## src/rtl/control_pkg.sv

```systemverilog
`default_nettype none
// ============================================================================
// Module      : control_pkg
// Description : Shared constants for the control unit: instruction opcodes,
//               ALU operation codes, FSM state encoding, instruction-class
//               enum and small decode helpers.
// Revision    : 1.0 - initial release
// ============================================================================
package control_pkg;

  // Instruction opcodes (IR[31:27])
  localparam logic [4:0] OP_ADD  = 5'b00011;
  localparam logic [4:0] OP_SUB  = 5'b00100;
  localparam logic [4:0] OP_AND  = 5'b00101;
  localparam logic [4:0] OP_OR   = 5'b00110;
  localparam logic [4:0] OP_ROR  = 5'b00111;
  localparam logic [4:0] OP_ROL  = 5'b01000;
  localparam logic [4:0] OP_SHR  = 5'b01001;
  localparam logic [4:0] OP_SHRA = 5'b01010;
  localparam logic [4:0] OP_SHL  = 5'b01011;
  localparam logic [4:0] OP_MUL  = 5'b01111;
  localparam logic [4:0] OP_DIV  = 5'b10000;
  localparam logic [4:0] OP_NEG  = 5'b10001;
  localparam logic [4:0] OP_NOT  = 5'b10010;
  localparam logic [4:0] OP_NOP  = 5'b11010;
  localparam logic [4:0] OP_HALT = 5'b11011;

  // ALU operation codes
  localparam logic [3:0] ALU_AND  = 4'h0;
  localparam logic [3:0] ALU_OR   = 4'h1;
  localparam logic [3:0] ALU_ADD  = 4'h2;
  localparam logic [3:0] ALU_SUB  = 4'h3;
  localparam logic [3:0] ALU_MUL  = 4'h4;
  localparam logic [3:0] ALU_DIV  = 4'h6;
  localparam logic [3:0] ALU_SHR  = 4'h7;
  localparam logic [3:0] ALU_SHRA = 4'h8;
  localparam logic [3:0] ALU_SHL  = 4'h9;
  localparam logic [3:0] ALU_ROR  = 4'hA;
  localparam logic [3:0] ALU_ROL  = 4'hB;
  localparam logic [3:0] ALU_NEG  = 4'hC;
  localparam logic [3:0] ALU_NOT  = 4'hD;

  // FSM state encoding
  localparam logic [3:0] S_RST  = 4'd0;
  localparam logic [3:0] S_T0   = 4'd1;
  localparam logic [3:0] S_T1   = 4'd2;
  localparam logic [3:0] S_T2   = 4'd3;
  localparam logic [3:0] S_T3   = 4'd4;
  localparam logic [3:0] S_T4   = 4'd5;
  localparam logic [3:0] S_T5   = 4'd6;
  localparam logic [3:0] S_T6   = 4'd7;
  localparam logic [3:0] S_HALT = 4'd8;

  // Execute-phase sequencing class of an instruction
  typedef enum logic [2:0] {
    CLS_NONE   = 3'd0,  // nop and undefined opcodes
    CLS_BINARY = 3'd1,
    CLS_UNARY  = 3'd2,
    CLS_MULDIV = 3'd3,
    CLS_HALT   = 3'd4
  } instr_class_e;

  function automatic instr_class_e classify(input logic [4:0] op);
    case (op)
      OP_ADD, OP_SUB, OP_AND, OP_OR, OP_ROR, OP_ROL,
      OP_SHR, OP_SHRA, OP_SHL: classify = CLS_BINARY;
      OP_NEG, OP_NOT:          classify = CLS_UNARY;
      OP_MUL, OP_DIV:          classify = CLS_MULDIV;
      OP_HALT:                 classify = CLS_HALT;
      OP_NOP:                  classify = CLS_NONE;
      default:                 classify = CLS_NONE;
    endcase
  endfunction

  function automatic logic [3:0] alu_code(input logic [4:0] op);
    case (op)
      OP_ADD:  alu_code = ALU_ADD;
      OP_SUB:  alu_code = ALU_SUB;
      OP_AND:  alu_code = ALU_AND;
      OP_OR:   alu_code = ALU_OR;
      OP_ROR:  alu_code = ALU_ROR;
      OP_ROL:  alu_code = ALU_ROL;
      OP_SHR:  alu_code = ALU_SHR;
      OP_SHRA: alu_code = ALU_SHRA;
      OP_SHL:  alu_code = ALU_SHL;
      OP_MUL:  alu_code = ALU_MUL;
      OP_DIV:  alu_code = ALU_DIV;
      OP_NEG:  alu_code = ALU_NEG;
      OP_NOT:  alu_code = ALU_NOT;
      default: alu_code = 4'h0;
    endcase
  endfunction

endpackage
`default_nettype wire

```

## src/rtl/reg_decode_4to16.sv

```systemverilog
`default_nettype none
// ============================================================================
// Module      : reg_decode_4to16
// Description : Enabled 4-to-16 one-hot decoder for GPR select lines.
//               Field value n selects bit n; all zeros when disabled.
// Ports       : en_i     - decode enable
//               sel_i    - 4-bit register number
//               onehot_o - one-hot select (at most one bit set)
// Revision    : 1.0 - initial release
// ============================================================================
module reg_decode_4to16 (
  input  logic        en_i,
  input  logic [3:0]  sel_i,
  output logic [15:0] onehot_o
);

  assign onehot_o = en_i ? (16'h0001 << sel_i) : 16'h0000;

endmodule
`default_nettype wire

```

## src/rtl/control_unit.sv

```systemverilog
`default_nettype none
// ============================================================================
// Module      : control_unit
// Description : Moore FSM sequencing fetch (T0-T2) and execute (T3-T6) of a
//               simple register-to-register datapath. Outputs decode from
//               the state register and IR only.
// Config      : MULDIV_EN - when defined, mul/div run a 4-step execute that
//               writes LO (T5) and HI (T6); otherwise mul/div behave as nop
//               and LOin/HIin/Zhighout are tied low.
// Ports       : Clock, Reset (sync, active high)
//               IR[31:0]   - opcode[31:27] Ra[26:23] Rb[22:19] Rc[18:15]
//               Stop       - halt request
//               PCout..HIin- datapath strobes
//               Rout/Rin   - one-hot GPR drive / load selects
//               ALUop      - ALU operation, qualified by Zin
//               Run        - low only in HALT
// Revision    : 1.0 - initial release
// ============================================================================
module control_unit
  import control_pkg::*;
(
  input  logic        Clock,
  input  logic        Reset,
  input  logic [31:0] IR,
  input  logic        Stop,
  output logic        PCout,
  output logic        Zlowout,
  output logic        Zhighout,
  output logic        MDRout,
  output logic        MARin,
  output logic        PCin,
  output logic        MDRin,
  output logic        IRin,
  output logic        Yin,
  output logic        Zin,
  output logic        IncPC,
  output logic        Read,
  output logic        LOin,
  output logic        HIin,
  output logic [15:0] Rout,
  output logic [15:0] Rin,
  output logic [3:0]  ALUop,
  output logic        Run
);

  logic [3:0]   state_q, state_d;
  logic         stop_q, stop_d;

  logic [4:0]   opcode;
  logic [3:0]   ra, rb, rc;
  instr_class_e cls_raw, cls;
  logic [3:0]   alu;

  logic         rout_en, rin_en, last;
  logic [3:0]   rout_sel;

  // Low IR bits carry no control information
  logic         unused_ir_bits;
  assign unused_ir_bits = ^IR[14:0];

  assign opcode  = IR[31:27];
  assign ra      = IR[26:23];
  assign rb      = IR[22:19];
  assign rc      = IR[18:15];
  assign cls_raw = classify(opcode);
  assign alu     = alu_code(opcode);

`ifdef MULDIV_EN
  assign cls = cls_raw;
`else
  // Without the multiplier/divider, mul/div retire as nop after T3
  assign cls = (cls_raw == CLS_MULDIV) ? CLS_NONE : cls_raw;
`endif

  always_comb begin
    state_d  = state_q;
    PCout    = 1'b0;
    Zlowout  = 1'b0;
    MDRout   = 1'b0;
    MARin    = 1'b0;
    PCin     = 1'b0;
    MDRin    = 1'b0;
    IRin     = 1'b0;
    Yin      = 1'b0;
    Zin      = 1'b0;
    IncPC    = 1'b0;
    Read     = 1'b0;
    ALUop    = 4'h0;
    rout_en  = 1'b0;
    rout_sel = rb;
    rin_en   = 1'b0;
    last     = 1'b0;
`ifdef MULDIV_EN
    Zhighout = 1'b0;
    LOin     = 1'b0;
    HIin     = 1'b0;
`endif

    case (state_q)
      S_RST: state_d = S_T0;
      S_T0: begin
        PCout   = 1'b1;
        MARin   = 1'b1;
        IncPC   = 1'b1;
        Zin     = 1'b1;
        state_d = S_T1;
      end
      S_T1: begin
        Zlowout = 1'b1;
        PCin    = 1'b1;
        Read    = 1'b1;
        MDRin   = 1'b1;
        state_d = S_T2;
      end
      S_T2: begin
        MDRout  = 1'b1;
        IRin    = 1'b1;
        state_d = S_T3;
      end
      S_T3: begin
        case (cls)
          CLS_BINARY, CLS_MULDIV: begin
            rout_en = 1'b1;
            Yin     = 1'b1;
            state_d = S_T4;
          end
          CLS_UNARY: begin
            rout_en = 1'b1;
            ALUop   = alu;
            Zin     = 1'b1;
            state_d = S_T4;
          end
          CLS_HALT: state_d = S_HALT;
          default:  last    = 1'b1;
        endcase
      end
      S_T4: begin
        case (cls)
          CLS_BINARY, CLS_MULDIV: begin
            rout_en  = 1'b1;
            rout_sel = rc;
            ALUop    = alu;
            Zin      = 1'b1;
            state_d  = S_T5;
          end
          CLS_UNARY: begin
            Zlowout = 1'b1;
            rin_en  = 1'b1;
            last    = 1'b1;
          end
          default: state_d = S_T0;
        endcase
      end
      S_T5: begin
        case (cls)
          CLS_BINARY: begin
            Zlowout = 1'b1;
            rin_en  = 1'b1;
            last    = 1'b1;
          end
`ifdef MULDIV_EN
          CLS_MULDIV: begin
            Zlowout = 1'b1;
            LOin    = 1'b1;
            state_d = S_T6;
          end
`endif
          default: state_d = S_T0;
        endcase
      end
      S_T6: begin
`ifdef MULDIV_EN
        Zhighout = 1'b1;
        HIin     = 1'b1;
        last     = 1'b1;
`else
        state_d  = S_T0;
`endif
      end
      S_HALT:  state_d = S_HALT;
      default: state_d = S_RST;
    endcase

    // A Stop seen anywhere during an instruction is held until that
    // instruction retires, so a short pulse before the final step still halts.
    if (last) begin
      state_d = (Stop || stop_q) ? S_HALT : S_T0;
    end
  end

  always_comb begin
    stop_d = stop_q;
    if (state_q >= S_T0 && state_q <= S_T6) begin
      stop_d = stop_q | Stop;
    end
    if (last) begin
      stop_d = 1'b0;
    end
  end

  always_ff @(posedge Clock) begin
    if (Reset) begin
      state_q <= S_RST;
      stop_q  <= 1'b0;
    end else begin
      state_q <= state_d;
      stop_q  <= stop_d;
    end
  end

`ifndef MULDIV_EN
  assign Zhighout = 1'b0;
  assign LOin     = 1'b0;
  assign HIin     = 1'b0;
`endif

  assign Run = (state_q != S_HALT);

  // Rin always targets Ra; Rout selects Rb or Rc depending on the step
  reg_decode_4to16 u_rout_dec (
    .en_i     (rout_en),
    .sel_i    (rout_sel),
    .onehot_o (Rout)
  );

  reg_decode_4to16 u_rin_dec (
    .en_i     (rin_en),
    .sel_i    (ra),
    .onehot_o (Rin)
  );

endmodule
`default_nettype wire
```

## config.mk

```make
export PLATFORM = asap7
export DESIGN_NAME = control_unit
export DESIGN_NICKNAME = d
export VERILOG_FILES = /design/src/rtl/control_pkg.sv /design/src/rtl/reg_decode_4to16.sv /design/src/rtl/control_unit.sv
export SDC_FILE = /design/constraint.sdc
export NUM_CORES = 1
export LEC_CHECK = 0
export BUFFER_PORTS_ARGS = -buffer_cell BUFx4_ASAP7_75t_R
export CAP_MARGIN = 10
export CORE_UTILIZATION = 40
export CORNER = TC
export CTS_CLUSTER_SIZE = 20
export DETAILED_ROUTE_END_ITERATION = 16
export PLACE_DENSITY = 0.85
export SYNTH_ARGS = -nofsm -noshare
export SYNTH_HDL_FRONTEND = slang
export SYNTH_SLANG_ARGS = --single-unit
export TNS_END_PERCENT = 5
```

## constraint.sdc

```tcl
# times in ps, capacitances in fF
create_clock -name Clock -period 700 [get_ports Clock]
set_input_delay 35 -clock Clock [delete_from_list [all_inputs] [get_ports Clock]]
set_output_delay 35 -clock Clock [all_outputs]
set_load 0.5 [all_outputs]
```

## asap7_excerpts/config.mk

```make
# Excerpt of asap7/config.mk
# A value set with ?= is a default, which the design's own settings replace.
export DONT_USE_CELLS          = *x1p*_ASAP7* *xp*_ASAP7*
export DONT_USE_CELLS          += SDF* ICG*
export IO_PLACER_H             ?= M4
export IO_PLACER_V             ?= M5
export MIN_ROUTING_LAYER       ?= M2
export MIN_CLK_ROUTING_LAYER   ?= M4
export MAX_ROUTING_LAYER       ?= M7
```

## asap7_excerpts/tech.lef

```lef
# Excerpt of asap7/lef/asap7_tech_1x_201209.lef
LAYER M1
  TYPE ROUTING ;
  DIRECTION VERTICAL ;
  PITCH 0.036 ;
  WIDTH 0.018 ;
END M1
LAYER M2
  TYPE ROUTING ;
  DIRECTION HORIZONTAL ;
  WIDTH 0.018 ;
  PITCH 0.045 0.036 ;
END M2
LAYER M3
  TYPE ROUTING ;
  DIRECTION VERTICAL ;
  PITCH 0.036 ;
  WIDTH 0.018 ;
END M3
LAYER M4
  TYPE ROUTING ;
  DIRECTION HORIZONTAL ;
  PITCH 0.048 ;
  WIDTH 0.024 ;
END M4
LAYER M5
  TYPE ROUTING ;
  DIRECTION VERTICAL ;
  PITCH 0.048 ;
  WIDTH 0.024 ;
END M5
LAYER M6
  TYPE ROUTING ;
  DIRECTION HORIZONTAL ;
  PITCH 0.064 ;
  WIDTH 0.032 ;
END M6
LAYER M7
  TYPE ROUTING ;
  DIRECTION VERTICAL ;
  PITCH 0.064 ;
  WIDTH 0.032 ;
  TYPE ROUTING ;
  DIRECTION VERTICAL ;
END M7
# Excerpt of asap7/lef/asap7sc7p5t_28_R_1x_220121a.lef
SITE asap7sc7p5t
  CLASS CORE ;
  SIZE 0.054 BY 0.270 ;
END asap7sc7p5t
```

## asap7_excerpts/setRC.tcl

```tcl
# Excerpt of asap7/setRC.tcl
# kohm/um and fF/um, for estimates until the routed wires are extracted.
set_layer_rc -layer M2 -resistance 4.62311E-02 -capacitance 1.84542E-01
set_layer_rc -layer M3 -resistance 3.63251E-02 -capacitance 1.53955E-01
set_layer_rc -layer M4 -resistance 2.03083E-02 -capacitance 1.89434E-01
set_layer_rc -layer M5 -resistance 1.93005E-02 -capacitance 1.71593E-01
set_layer_rc -layer M6 -resistance 1.18619E-02 -capacitance 1.76146E-01
set_layer_rc -layer M7 -resistance 1.25311E-02 -capacitance 1.47030E-01
set_wire_rc -signal -resistance 3.23151E-02 -capacitance 1.73323E-01
set_wire_rc -clock -resistance 5.13971E-02 -capacitance 1.44549E-01
```

## asap7_excerpts/cells.lib

```liberty
/* Parts of the Liberty data used for synthesis and timing (excerpt, values as in the source).
   Cells: for some kinds of gate, the type with the most instances after synthesis (run 1). It also
   covers part of the worst setup path after synthesis (run 1). Some of that path's arcs have their
   delay table, in full. Further tables are examples, with their first few index points only. All
   files have the units and conditions of the first. Other cells, attributes and tables are omitted.
   */
/* asap7/lib/NLDM/asap7sc7p5t_AO_RVT_TT_nldm_211120.lib.gz */
library (asap7sc7p5t_AO_RVT_TT_nldm_211120) {
  delay_model : table_lookup;
  capacitive_load_unit (1,ff);
  leakage_power_unit : "1pW";
  time_unit : "1ps";
  voltage_unit : "1V";
  nom_temperature : 25;
  nom_voltage : 0.7;
  operating_conditions (PVT_0P7V_25C) {
    process : 1;
    temperature : 25;
    voltage : 0.7;
  }
  power_lut_template (power_template_7x7_x1) {
    variable_1 : input_transition_time;
    variable_2 : total_output_net_capacitance;
  }
  cell (AO21x1_ASAP7_75t_R) {
    area : 0.08748;
    leakage_power () {
      value : 121.333;
    }
    pin (Y) {
      direction : output;
      function : "(A1 * A2) + (B)";
      internal_power () {
        related_pin : "B";
        when : "(!A1 * !A2)";
        rise_power (power_template_7x7_x1) {
          index_1 ("5, 10");
          index_2 ("0.72, 1.44, 2.88");
          values ( \
            "0.101072, 0.105126, 0.108445", \
            "0.096912, 0.100737, 0.104178" \
          );
        }
      }
    }
    pin (A1) {
      direction : input;
      capacitance : 0.556025;
    }
    pin (A2) {
      direction : input;
      capacitance : 0.57002;
    }
    pin (B) {
      direction : input;
      capacitance : 0.570737;
    }
  }
}
/* asap7/lib/NLDM/asap7sc7p5t_INVBUF_RVT_TT_nldm_220122.lib.gz */
library (asap7sc7p5t_INVBUF_RVT_TT_nldm_211120) {
  lu_table_template (delay_template_7x7_x1) {
    variable_1 : input_net_transition;
    variable_2 : total_output_net_capacitance;
  }
  cell (BUFx3_ASAP7_75t_R) {
    area : 0.08748;
    pin (Y) {
      direction : output;
      function : "A";
      timing () {
        related_pin : "A";
        timing_sense : positive_unate;
        timing_type : combinational;
        cell_rise (delay_template_7x7_x1) {
          index_1 ("5, 10, 20, 40, 80, 160, 320");
          index_2 ("1.44, 2.88, 5.76, 11.52, 23.04, 46.08, 92.16");
          values ( \
            "15.3359, 17.743, 21.9643, 29.8402, 45.2127, 75.7325, 136.685", \
            "17.108, 19.5031, 23.7218, 31.6066, 46.9681, 77.5072, 138.462", \
            "20.3993, 22.7706, 26.961, 34.7612, 50.1283, 80.6707, 141.619", \
            "25.6271, 28.069, 32.3295, 40.228, 55.5787, 85.9752, 146.954", \
            "32.6833, 35.2581, 39.5581, 47.4627, 62.842, 93.3083, 154.336", \
            "41.9449, 44.8229, 49.3642, 57.2867, 72.6131, 103.187, 164.469", \
            "53.6869, 56.99, 62.0785, 70.2437, 85.4655, 115.86, 176.886" \
          );
        }
      }
    }
    pin (A) {
      direction : input;
      capacitance : 0.62959;
    }
  }
  cell (INVx1_ASAP7_75t_R) {
    area : 0.04374;
    leakage_power () {
      value : 51.1588;
    }
    pin (Y) {
      direction : output;
      function : "!A";
    }
    pin (A) {
      direction : input;
      capacitance : 0.619928;
    }
  }
}
/* asap7/lib/NLDM/asap7sc7p5t_SIMPLE_RVT_TT_nldm_211120.lib.gz */
library (asap7sc7p5t_SIMPLE_RVT_TT_nldm_211120) {
  lu_table_template (delay_template_7x7_x1) {
    variable_1 : input_net_transition;
    variable_2 : total_output_net_capacitance;
  }
  power_lut_template (power_template_7x7_x1) {
    variable_1 : input_transition_time;
    variable_2 : total_output_net_capacitance;
  }
  cell (AND2x4_ASAP7_75t_R) {
    area : 0.1458;
    pin (Y) {
      direction : output;
      function : "(A * B)";
      timing () {
        related_pin : "B";
        timing_sense : positive_unate;
        timing_type : combinational;
        cell_rise (delay_template_7x7_x1) {
          index_1 ("5, 10, 20, 40, 80, 160, 320");
          index_2 ("2.88, 5.76, 11.52, 23.04, 46.08, 92.16, 184.32");
          values ( \
            "18.6756, 22.2682, 28.5449, 40.2857, 63.2685, 109.031, 200.424", \
            "20.1789, 23.7591, 30.0405, 41.7883, 64.7817, 110.548, 201.936", \
            "23.3771, 26.9482, 33.2286, 44.9868, 67.9941, 113.772, 205.17", \
            "28.2726, 31.9331, 38.3142, 50.109, 73.11, 118.879, 210.289", \
            "34.775, 38.4717, 44.768, 56.6828, 79.77, 125.643, 216.998", \
            "43.2358, 47.1337, 53.5716, 65.3114, 88.4222, 134.665, 225.958", \
            "53.4335, 57.8262, 64.5998, 76.3532, 99.2799, 145.099, 236.736" \
          );
        }
      }
    }
    pin (A) {
      direction : input;
      capacitance : 1.02282;
    }
    pin (B) {
      direction : input;
      capacitance : 0.986417;
    }
  }
  cell (AND3x1_ASAP7_75t_R) {
    area : 0.08748;
    leakage_power () {
      value : 100.76;
    }
    pin (Y) {
      direction : output;
      function : "(A * B * C)";
      internal_power () {
        related_pin : "C";
        rise_power (power_template_7x7_x1) {
          index_1 ("5, 10");
          index_2 ("0.72, 1.44, 2.88");
          values ( \
            "0.0961498, 0.100344, 0.104852", \
            "0.092988, 0.09699, 0.101525" \
          );
        }
      }
    }
    pin (A) {
      direction : input;
      capacitance : 0.589755;
    }
    pin (B) {
      direction : input;
      capacitance : 0.553015;
    }
    pin (C) {
      direction : input;
      capacitance : 0.55229;
    }
  }
}
```

==> The excerpt's cells in the synthesized netlist (run 1) <==
{ "synth_cells_by_type": {"columns": ["cell", "n", "area_um2"], "rows": [
  ["AND3x1", 39, 3.412],
  ["INVx1", 18, 0.787],
  ["AO21x1", 15, 1.312],
  ["BUFx3", 3, 0.262],
  ["AND2x4", 1, 0.146],
  ["types not in the excerpt (24)", 89, 9.710],
  ["all cells", 165, 15.630]
]} }

==> Slew, load and delay along the worst setup path after synthesis (run 1) <==
Ideal clock, no wire load.
{ "synth_path_start": {"kind": "register -> output", "launch_clock_arrival_ps": 0.0} }
{ "synth_path_arcs": {"columns": ["cell", "pins", "edges", "input_slew_ps", "fanout", "load_cap_fF", "arc_delay_ps", "out_arrival_ps"], "rows": [
  ["DFFHQNx1", "CLK -> QN", "rise -> fall", 0.0, 8, 5.02, 66.5, 66.5],
  ["INVx2", "A -> Y", "fall -> rise", 48.5, 6, 3.22, 22.6, 89.0],
  ["AND4x2", "D -> Y", "rise -> rise", 26.1, 7, 5.65, 51.3, 140.4],
  ["AND2x4", "B -> Y", "rise -> rise", 35.4, 8, 4.24, 28.9, 169.2],
  ["AO32x1", "B1 -> Y", "rise -> rise", 15.1, 1, 0.63, 25.5, 194.7],
  ["BUFx3", "A -> Y", "rise -> rise", 13.1, 8, 4.40, 22.7, 217.5],
  ["AND4x1", "D -> Y", "rise -> rise", 17.2, 1, 0.50, 30.3, 247.8]
]} }
{ "synth_path_end": {"t_arrival_ps": 247.8, "required_ps": 665.0, "setup_slack_ps": 417.2} }

==> flow_metrics.tcl, run 1 <==
set metrics [dict create \
    cts_made_buffers 3 \
    cp_slowest_cell "DFFHQNx1" \
    hold_path_class "input port to flip-flop" \
    outcome "finished, final reports clean" \
    start_util 0.424 \
    grt_pass1_vias 1457 \
    clock_latency_ps 36 \
    timing.max_slew.rel_slack 0.707 \
    max_freq_mhz 2700 \
    final_nets 257 \
    fin_crit_sh 0.528 \
    start_kind "flip-flop" \
    drtAntennaViolNets 0 \
    io_buffers 67 \
    seqPwrFrac 0.273 \
    firstDrtPassIters 2 \
    clk_pin_slew_worst_paths_ps 12 \
    skew_ps 1.64 \
    postCtsHoldBufs 0 \
    cts_setup_buffers 0 \
    yosysUniqueCellTypes 29 \
    use_m2 0.137 \
    grt-ovfl-total 0 \
    p_leak_nw 26.8 \
    p_sw_uw 15.2 \
    use_m4 0.0362 \
    worstPathArrival_ps 335 \
    ys_seq_elements 5 \
    yosysSeqAreaShare 0.0933 \
    vdd.ir_drop.worst_mv 0.824 \
    rsz0062_at_grt "no" \
    layout_commonest_cell "BUFx4" \
    slew_violations 0 \
    gp_congestion 0.539 \
    synthArstFlopShare 0 \
    p_sw_frac 0.344 \
    p_int_uw 29.0 \
    layout_common_cells "67 x BUFx4, 39 x AND3x1, 18 x INVx1" \
    pin_count 86 \
    drt-initial-drc-count 56 \
    cp.required_ps 665 \
    clock_sinks 5 \
    track_usage 0.0690 \
    drive_above_1_share 0.480 \
    avgRoutedWirePerCell_um 1.45 \
    syn_inst 165 \
    antennaDiodeCount 0 \
    finalSetupViolCount 0 \
    cp_max_fo 8 \
    fin_tns_setup_ps 0 \
    pwr_density_cell_nw_per_um2 1950 \
    die_x_um 8.25 \
    worst_pin_slew_ps 93.6 \
    crit_chain "INVx2 > AND4x2 > AND2x4 > AO32x1 > AND4x1 > BUFx4" \
    viasPerCell 6.04 \
    use_m3 0.131 \
    clock_power_share 0.206 \
    postSynthAreaPerCell_um2 0.0947 \
    grt_pass1_wl_um 621 \
    busiest_layer "M2" \
    dp_slack_ps 370 \
    synth_flop_cell "DFFHQNx1" \
    path_class "flip-flop to output port" \
    yosysWarnings 1 \
    drc 0 \
    end_kind "output port" \
    synth_area_leaders "AND3x1 22%, DFFHQNx1 9.3%, AND2x2 8.4%" \
    num_vias 1600 \
    cts-resized-gates 0 \
    dieArea_um2 68.1 \
    htreeDepth 1 \
    routed_wl_um 383 \
    dp_hpwl_um 329 \
    area_growth_pct 45.2 \
    max_stage_delay_ps 74 \
    syn-cell-area_um2 15.6 \
    p_comb_frac 0.520 \
    cts.path.max_buffers 2 \
    synth_area_leader_cell "AND3x1" \
    synth_top_area_share 0.218 \
    num_rows 22 \
    min_period_ps 370 \
    die_h_um 8.25 \
    cts-root-buf "BUFx2" \
    hold_viol 0 \
    tritoncts "built" \
    grt_max_degree 13 \
    maxCapViolations 0 \
    setup_slack_ps 330 \
    core_area_um2 36.9 \
]
[power by group through the flow]
stage	sequential (mW)	combinational (mW)	clock (mW)
6_report	0.0121	0.0230	0.00913
5_1_grt	0.0122	0.0242	0.00979
4_1_cts	0.0121	0.0232	0.00922
3_5_place_dp	0.0123	0.0232	0
3_3_place_gp	0.0123	0.0230	0
2_1_floorplan	0.0112	0.0169	0
[through the flow]
step	hold slack, ps	utilization	std cells	area, um^2	total power, mW
after detailed placement	55.4	0.608	261	22.4	0.0355
final	15.4	0.615	265	22.7	0.0442
after floorplan	29.7	-	167	15.7	0.0281
after global placement	55.0	0.608	261	22.4	0.0353
after CTS	15.1	0.615	265	22.7	0.0445
after global routing	14.1	0.615	265	22.7	0.0462
[cell families (layout without fill, tap and decap cells)]
family	Yosys count	after routing	synth area share
AO/OA/AOI/OAI	31	31	0.201
XOR/XNOR	1	1	0.0112
buffers and inverters	37	91	0.150
flip-flops	5	5	0.0933
other	1	3	0.00280
AND/OR/NAND/NOR	90	90	0.542
[per-layer routing]
layer | vias up | wire [um]
M7 | - | 0
M6 | 0 | 0
M5 | 0 | 28
M4 | 39 | 44
M3 | 106 | 171
M2 | 773 | 138
M1 | 682 | -
[cells in the mapped netlist (2+ instances only)]
cell,number
NOR2x1,5
DFFHQNx1,5
AO21x1,15
INVx1,18
AOI21x1,5
AND3x1,39
OA21x2,3
AND2x2,15
BUFx3,3
NAND2x1,3
AND4x1,9
OR2x2,2
AND4x2,2
BUFx2,12
OA211x2,4
OR2x4,2
BUFx6f,2
AO32x1,2
NAND2x2,2
OR4x1,7
OR3x1,2
[registers in the layout, summed over array words and instances, names as in the netlist]
register  count
state_q       4
stop_q        1
[layout make-up]
class	instances	area, um^2
fill	249	14.2
sequential	5	1.46
timing repair buffer	67	6.84
clock buffer	4	0.292
multi-input combinational	122	11.8
inverter	20	0.919
tie	3	0.131
tap	44	1.28
[worst paths after layout]
kind / from / end / slack, ps / depth (start not counted)
worst min register to register: stop_q / state_q[0] / 68 / 2
worst max register to register: state_q[0] / state_q[3] / 414 / 6
worst max-delay path: state_q[0] / Rout[12] / 330 / 6
worst min-delay path: Reset / state_q[0] / 15 / 2
[critical path, delay by kind of cell, from the launching register on]
family | cells | cell delay, ps
buf+inv | 2 | 50
flops | 1 | 74
compound gates | 1 | 49
simple gates | 3 | 123
Note: power is estimated with default switching activity, not from simulation.
==> run 2, diff against run 1 <==
==> constraint.sdc (replaced) <==
# times in ps, capacitances in fF
create_clock -name Clock -period 360 [get_ports Clock]
set_input_delay 18 -clock Clock [delete_from_list [all_inputs] [get_ports Clock]]
set_output_delay 18 -clock Clock [all_outputs]
set_load 0.5 [all_outputs]
==> run 2 against run 1 <==
Via count grew 1.1%. Final cell count grew 1.1%. Design area grew 1.1%. Clock skew grew 0.13 ps. Sequential cell count is the same. Routed wire length is the same. First-iteration DRC count shrank 55%. Non-clock buffer count grew 3. Register-to-register slack lost 320 ps. Largest power group unchanged. Sequential share of layout area shrank 0.069 points. Critical path depth shrank 1.
==> flow_metrics.tcl, run 2 (synthesis gave the netlist of run 1 again) <==
set metrics [dict create \
    worstPathArrival_ps 320 \
    antennaDiodeCount 0 \
    timing.rr.start "state_q[1]" \
    start_util 0.424 \
    htreeDepth 1 \
    fillers 235 \
    avgRoutedWirePerCell_um 1.43 \
    worst_pin_slew_ps 93.0 \
    vdd.ir_drop.worst_mv 1.27 \
    dieArea_um2 68.1 \
    die_h_um 8.25 \
    cp_slowest_cell "DFFHQNx1" \
    layout_commonest_cell "BUFx4" \
    layout_common_cells "67 x BUFx4, 39 x AND3x1, 18 x INVx1" \
    clock_latency_ps 36 \
    max_stage_delay_ps 77 \
    pin_count 86 \
    dpl_cell_area_um2 22.6 \
    end_kind "output port" \
    gp_congestion 0.541 \
    drtAntennaViolNets 0 \
    fin_tns_setup_ps 0 \
    rsz0062_at_grt "no" \
    hold_path_class "input port to flip-flop" \
    hold_viol 0 \
    cts_setup_buffers 0 \
    cts-root-buf "BUFx2" \
    r2r-end "state_q[3]" \
    min_from "Reset" \
    p_leak_nw 27.1 \
    finalSetupViolCount 0 \
    cp_max_fo 9 \
    clk_pin_slew_worst_paths_ps 13 \
    postCtsHoldBufs 1 \
    core_area_um2 36.9 \
    holdPathStages 3 \
    dp_hpwl_um 333 \
    pwr_density_cell_nw_per_um2 3800 \
    cts-resized-gates 0 \
    final_nets 260 \
    slew_violations 0 \
    track_usage 0.0679 \
    crit_family "simple AND/OR/NAND/NOR gates" \
    maxCapViolations 0 \
    reg.largest.list "state_q x4, stop_q x1" \
    cts.path.max_buffers 2 \
    drc 0 \
    grt_pass1_vias 1482 \
    outcome "finished, final reports clean" \
    viasPerCell 6.04 \
    path_buf_inv 1 \
    largest_register_ffs 4 \
    dp_cells 263 \
    reg2reg_slack_ps 91 \
    cp.required_ps 342 \
    routed_wl_um 383 \
    drive_above_1_share 0.487 \
    stdcell_area_um2 22.9 \
    cts_made_buffers 3 \
    top_register "state_q" \
    start_kind "flip-flop" \
    rr_worst_depth 5 \
    clock_sinks 5 \
    io_buffers 67 \
    timing.max_slew.rel_slack 0.710 \
    area_growth_pct 46.8 \
    max_freq_mhz 2960 \
    cp.depth 5 \
    num_vias 1618 \
    whs_endpoint "state_q[0]" \
    tritoncts "built" \
    fin_crit_sh 0.938 \
    die_x_um 8.25 \
    skew_ps 1.77 \
    crit_chain "AND4x2 > AND2x4 > AO32x1 > AND4x1 > BUFx4" \
    fin_cells 268 \
    grt_max_degree 13 \
    grt-ovfl-total 0 \
    path_class "flip-flop to output port" \
    num_rows 22 \
    firstDrtPassIters 3 \
    grt_pass1_wl_um 607 \
    min_period_ps 338 \
    drt-initial-drc-count 25 \
]
[run 2: cell count changes in the layout (fill, tap and decap cells not counted)]
| cell | before | now |
|---|---|---|
| BUFx3 | 0 | 2 |
| BUFx2 | 4 | 5 |
[run 2: cell type report]
| type | count | area (um^2) | share of cell area |
|---|---|---|---|
| Sequential cell | 5 | 1.46 | 0.0635 |
| Clock buffer | 4 | 0.292 | 0.0127 |
| Multi-Input combinational cell | 122 | 11.8 | 0.513 |
| Timing Repair Buffer | 70 | 7.09 | 0.309 |
| Tie cell | 3 | 0.131 | 0.00572 |
| Tap cell | 44 | 1.28 | 0.0559 |
| Inverter | 20 | 0.919 | 0.0400 |
[run 2: how the worst max path moves through the flow]
stage                from          to  slack [ps]
4_1_cts        state_q[1]    Rout[10]          21
5_1_grt        state_q[1]    Rout[10]          11
6_report       state_q[1]    Rout[11]          22
3_5_place_dp   state_q[1]    Rout[10]          64
3_3_place_gp   state_q[1]    Rout[12]          64
2_1_floorplan  state_q[0]  state_q[3]          91
[run 2: stage by stage]
step	setup slack [ps]	hold WS, ps	util	total power [mW]
detailed placement	63.6	38.1	0.612	0.0699
CTS	21.5	13.9	0.622	0.0878
global route	10.6	14.4	0.622	0.0909
finish	22.2	14.5	0.622	0.0873
global placement	63.6	37.9	0.612	0.0696
floorplan	90.7	12.7	-	0.0546
[run 2: tightest hold or removal path, delay by kind of cell]
kind	cells	cell delay [ps]
compound gates	1	8
buf+inv	2	36
[run 2: routing by layer]
metal / vias up / share of wire / wire, um / GRT usage
M3: 102 / 0.45 / 173 / 0.131
M6: 0 / 0 / 0 / 0
M4: 38 / 0.12 / 46 / 0.0399
M1: 689 / - / - / -
M7: - / 0 / 0 / 0
M5: 0 / 0.065 / 25 / 0.0264
M2: 789 / 0.36 / 137 / 0.135
[run 2: power by group]
part	internal (mW)	switching, mW	leakage (nW)
sequential	0.0197	0.00258	1.12
combinational	0.0265	0.0206	25.8
clock	0.0111	0.00675	0.273
total	0.0574	0.0299	27.1
==> run 3, diff against run 2 <==
--- a/config.mk
+++ b/config.mk
@@ -5,13 +5,14 @@
 export SDC_FILE = /design/constraint.sdc
 export NUM_CORES = 1
 export LEC_CHECK = 0
+export ABC_AREA = 1
 export BUFFER_PORTS_ARGS = -buffer_cell BUFx4_ASAP7_75t_R
 export CAP_MARGIN = 10
-export CORE_UTILIZATION = 40
+export CORE_UTILIZATION = 45
 export CORNER = TC
 export CTS_CLUSTER_SIZE = 20
 export DETAILED_ROUTE_END_ITERATION = 16
-export PLACE_DENSITY = 0.85
+export PLACE_DENSITY = 0.88
 export SYNTH_ARGS = -nofsm -noshare
 export SYNTH_HDL_FRONTEND = slang
 export SYNTH_SLANG_ARGS = --single-unit
==> run 3 against run 2 <==
Hold slack worse by 0.16 ps. Combinational power up 18%. Non-clock buffer count up 4. Clock power about the same. Register-to-register slack worse by 27 ps. Sequential power down 4%. Routed wire length up 11%. Sequential cell count unchanged. Total power up 8.7%. Via count up 8.4%. Critical path type unchanged.
==> flow_metrics.tcl, run 3 <==
set metrics [dict create \
    viasPerCell 5.73 \
    hold_path_class "input port to flip-flop" \
    gp_congestion 0.493 \
    tritoncts "built" \
    pwr_density_cell_nw_per_um2 3500 \
    clock_sinks 5 \
    min_period_ps 348 \
    p_comb_frac 0.585 \
    maxCapViolations 0 \
    top_register "state_q" \
    timing.rr.start "state_q[2]" \
    hold_viol 0 \
    area_growth_pct 41.5 \
    pin_count 86 \
    drtAntennaViolNets 0 \
    startpoint "state_q[2]" \
    final_nets 296 \
    drc 0 \
    ys_seq_elements 5 \
    syn-cell-area_um2 19.2 \
    antennaDiodeCount 0 \
    p_sw_frac 0.393 \
    drt-initial-drc-count 40 \
    yosysSeqAreaShare 0.0760 \
    slew_violations 0 \
    reg.largest.list "state_q x4, stop_q x1" \
    synth_common_cells "44 x NOR2x1, 27 x INVx1, 18 x OAI21x1" \
    drive_above_1_share 0.404 \
    stdcell_area_um2 27.1 \
    worst_pin_slew_ps 73.5 \
    largest_register_ffs 4 \
    p_int_uw 57.6 \
    cp.required_ps 342 \
    grt_max_degree 10 \
    yosysWarnings 1 \
    synth_top_area_share 0.201 \
    layout_common_cells "67 x BUFx4, 43 x NOR2x1, 26 x INVx1" \
    track_usage 0.0742 \
    outcome "finished, final reports clean" \
    grt_pass1_vias 1671 \
    yosysUniqueCellTypes 28 \
    postSynthAreaPerCell_um2 0.0989 \
    avgRoutedWirePerCell_um 1.39 \
    worstPathArrival_ps 330 \
    cp_slowest_cell "DFFHQNx1" \
    start_kind "flip-flop" \
    cts_made_buffers 3 \
    path_buf_inv 5 \
    synth_most_common_cell "NOR2x1" \
    io_buffers 67 \
    dp_hpwl_um 381 \
    vdd.ir_drop.worst_mv 1.37 \
    crit_chain "INVx1 > NAND2x1 > INVx2 > AND3x4 > INVx3 > NOR2x2 > NAND2x1 > NAND2x1 > INVx1 > NAND2x2 > NOR2x1 > BUFx4" \
    routed_wl_um 424 \
    cp_max_fo 8 \
    p_leak_nw 28.2 \
    syn_inst 194 \
    clock_latency_ps 36 \
    seqPwrFrac 0.225 \
    timing.max_slew.rel_slack 0.770 \
    htreeDepth 1 \
    synthArstFlopShare 0 \
    cts-root-buf "BUFx2" \
    finalSetupViolCount 0 \
    min_from "Reset" \
    layout_commonest_cell "BUFx4" \
    grt-ovfl-total 0 \
    die_x_um 8.53 \
    num_rows 23 \
    num_vias 1754 \
    firstDrtPassIters 3 \
    end_kind "output port" \
    cpMostUsedCell "NAND2x1" \
    p_sw_uw 37.3 \
    synth_flop_cell "DFFHQNx1" \
    die_h_um 8.53 \
    crit_family "simple AND/OR/NAND/NOR gates" \
    skew_ps 1.58 \
    fin_tns_setup_ps 0 \
    dieArea_um2 72.7 \
    synth_area_leaders "NOR2x1 20%, OAI21x1 11%, NAND3x1 8.4%" \
    clk_pin_slew_worst_paths_ps 13 \
    fin_crit_sh 0.968 \
    core_area_um2 40.2 \
    path_class "flip-flop to output port" \
    cts.path.max_buffers 2 \
    dpl_cell_area_um2 26.5 \
    max_freq_mhz 2870 \
    start_util 0.477 \
    max_stage_delay_ps 57 \
    grt_pass1_wl_um 705 \
    synth_area_leader_cell "NOR2x1" \
    clock_power_share 0.190 \
]
==> run 3: changes by cell type after synthesis, moves of 10 or more <==
cell	change
AND2x2	-11
AND3x1	-27
AO21x1	-11
NAND2x1	+10
NOR2x1	+39
OAI21x1	+18
OR3x1	+12
==> run 3: per-stage QoR <==
| stage | power (mW) | hold WS [ps] | util | worst slack [ps] | cells |
|---|---|---|---|---|---|
| global route | 0.0988 | 13.9 | 0.675 | -1.94 | 306 |
| global placement | 0.0759 | 38.2 | 0.658 | 29.5 | 300 |
| floorplan | 0.0624 | 12.7 | - | 53.0 | 196 |
| detailed placement | 0.0764 | 38.9 | 0.658 | 23.1 | 300 |
| finish | 0.0949 | 14.3 | 0.675 | 11.6 | 306 |
| CTS | 0.0950 | 13.9 | 0.671 | 3.55 | 306 |
==> run 3: what timing repair did <==
| item | in CTS | in global routing |
|---|---|---|
| hold buffers | 1 | 0 |
| pin swaps | 1 | 2 |
| gates resized for setup | 2 | 3 |
| endpoints found under the setup margin | 17 | 17 |
| setup buffers | 1 | 0 |
| endpoints found under the hold margin | 2 | 0 |
==> run 3: path summary, 6_finish.rpt <==
kind	endpoint	slack, ps	cells after the start
max	Rout[7]	12	12
min	state_q[0]	14	3
max reg2reg	stop_q	64	10
min reg2reg	state_q[0]	79	4
==> run 3: layout make-up <==
type | count | area (um^2)
Multi-Input combinational cell | 144 | 15.1
Fill cell | 222 | 13.1
Timing Repair Buffer | 74 | 7.44
Sequential cell | 5 | 1.46
Inverter | 30 | 1.39
Tap cell | 46 | 1.34
Clock buffer | 4 | 0.292
Tie cell | 3 | 0.131
==> run 3: kinds of logic (layout without fill, tap and decap cells) <==
logic type / after synthesis / in the layout / share of synthesized area
XOR/XNOR: 2 / 2 / 0.0167
AND/OR/NAND/NOR: 107 / 107 / 0.555
flip-flops: 5 / 5 / 0.0760
other: 1 / 3 / 0.00228
buffers and inverters: 44 / 108 / 0.144
AO/OA/AOI/OAI: 35 / 35 / 0.206
==> run 3: power by group through the flow <==
stage | sequential (mW) | combinational (mW) | clock, mW
final | 0.0213 | 0.0555 | 0.0181
after global routing | 0.0214 | 0.0582 | 0.0191
after CTS | 0.0212 | 0.0555 | 0.0183
after detailed placement | 0.0216 | 0.0549 | 0
after global placement | 0.0217 | 0.0542 | 0
after floorplan | 0.0213 | 0.0411 | 0
==> run 3: layer usage <==
layer	track usage	wire, um	up-vias
M4	0.0207	53	38
M1	-	-	746
M2	0.170	151	868
M6	0	0	0
M7	0	0	-
M5	0.0291	29	0
M3	0.142	189	102
==> run 3: worst register-to-register path: cells and delay by family (launching register included) <==
| kind | cells | stage delay, ps |
|---|---|---|
| AOI/OAI and AO/OA | 1 | 29 |
| buffers and inverters | 4 | 89 |
| DFF | 1 | 58 |
| and+or+nand+nor | 5 | 108 |
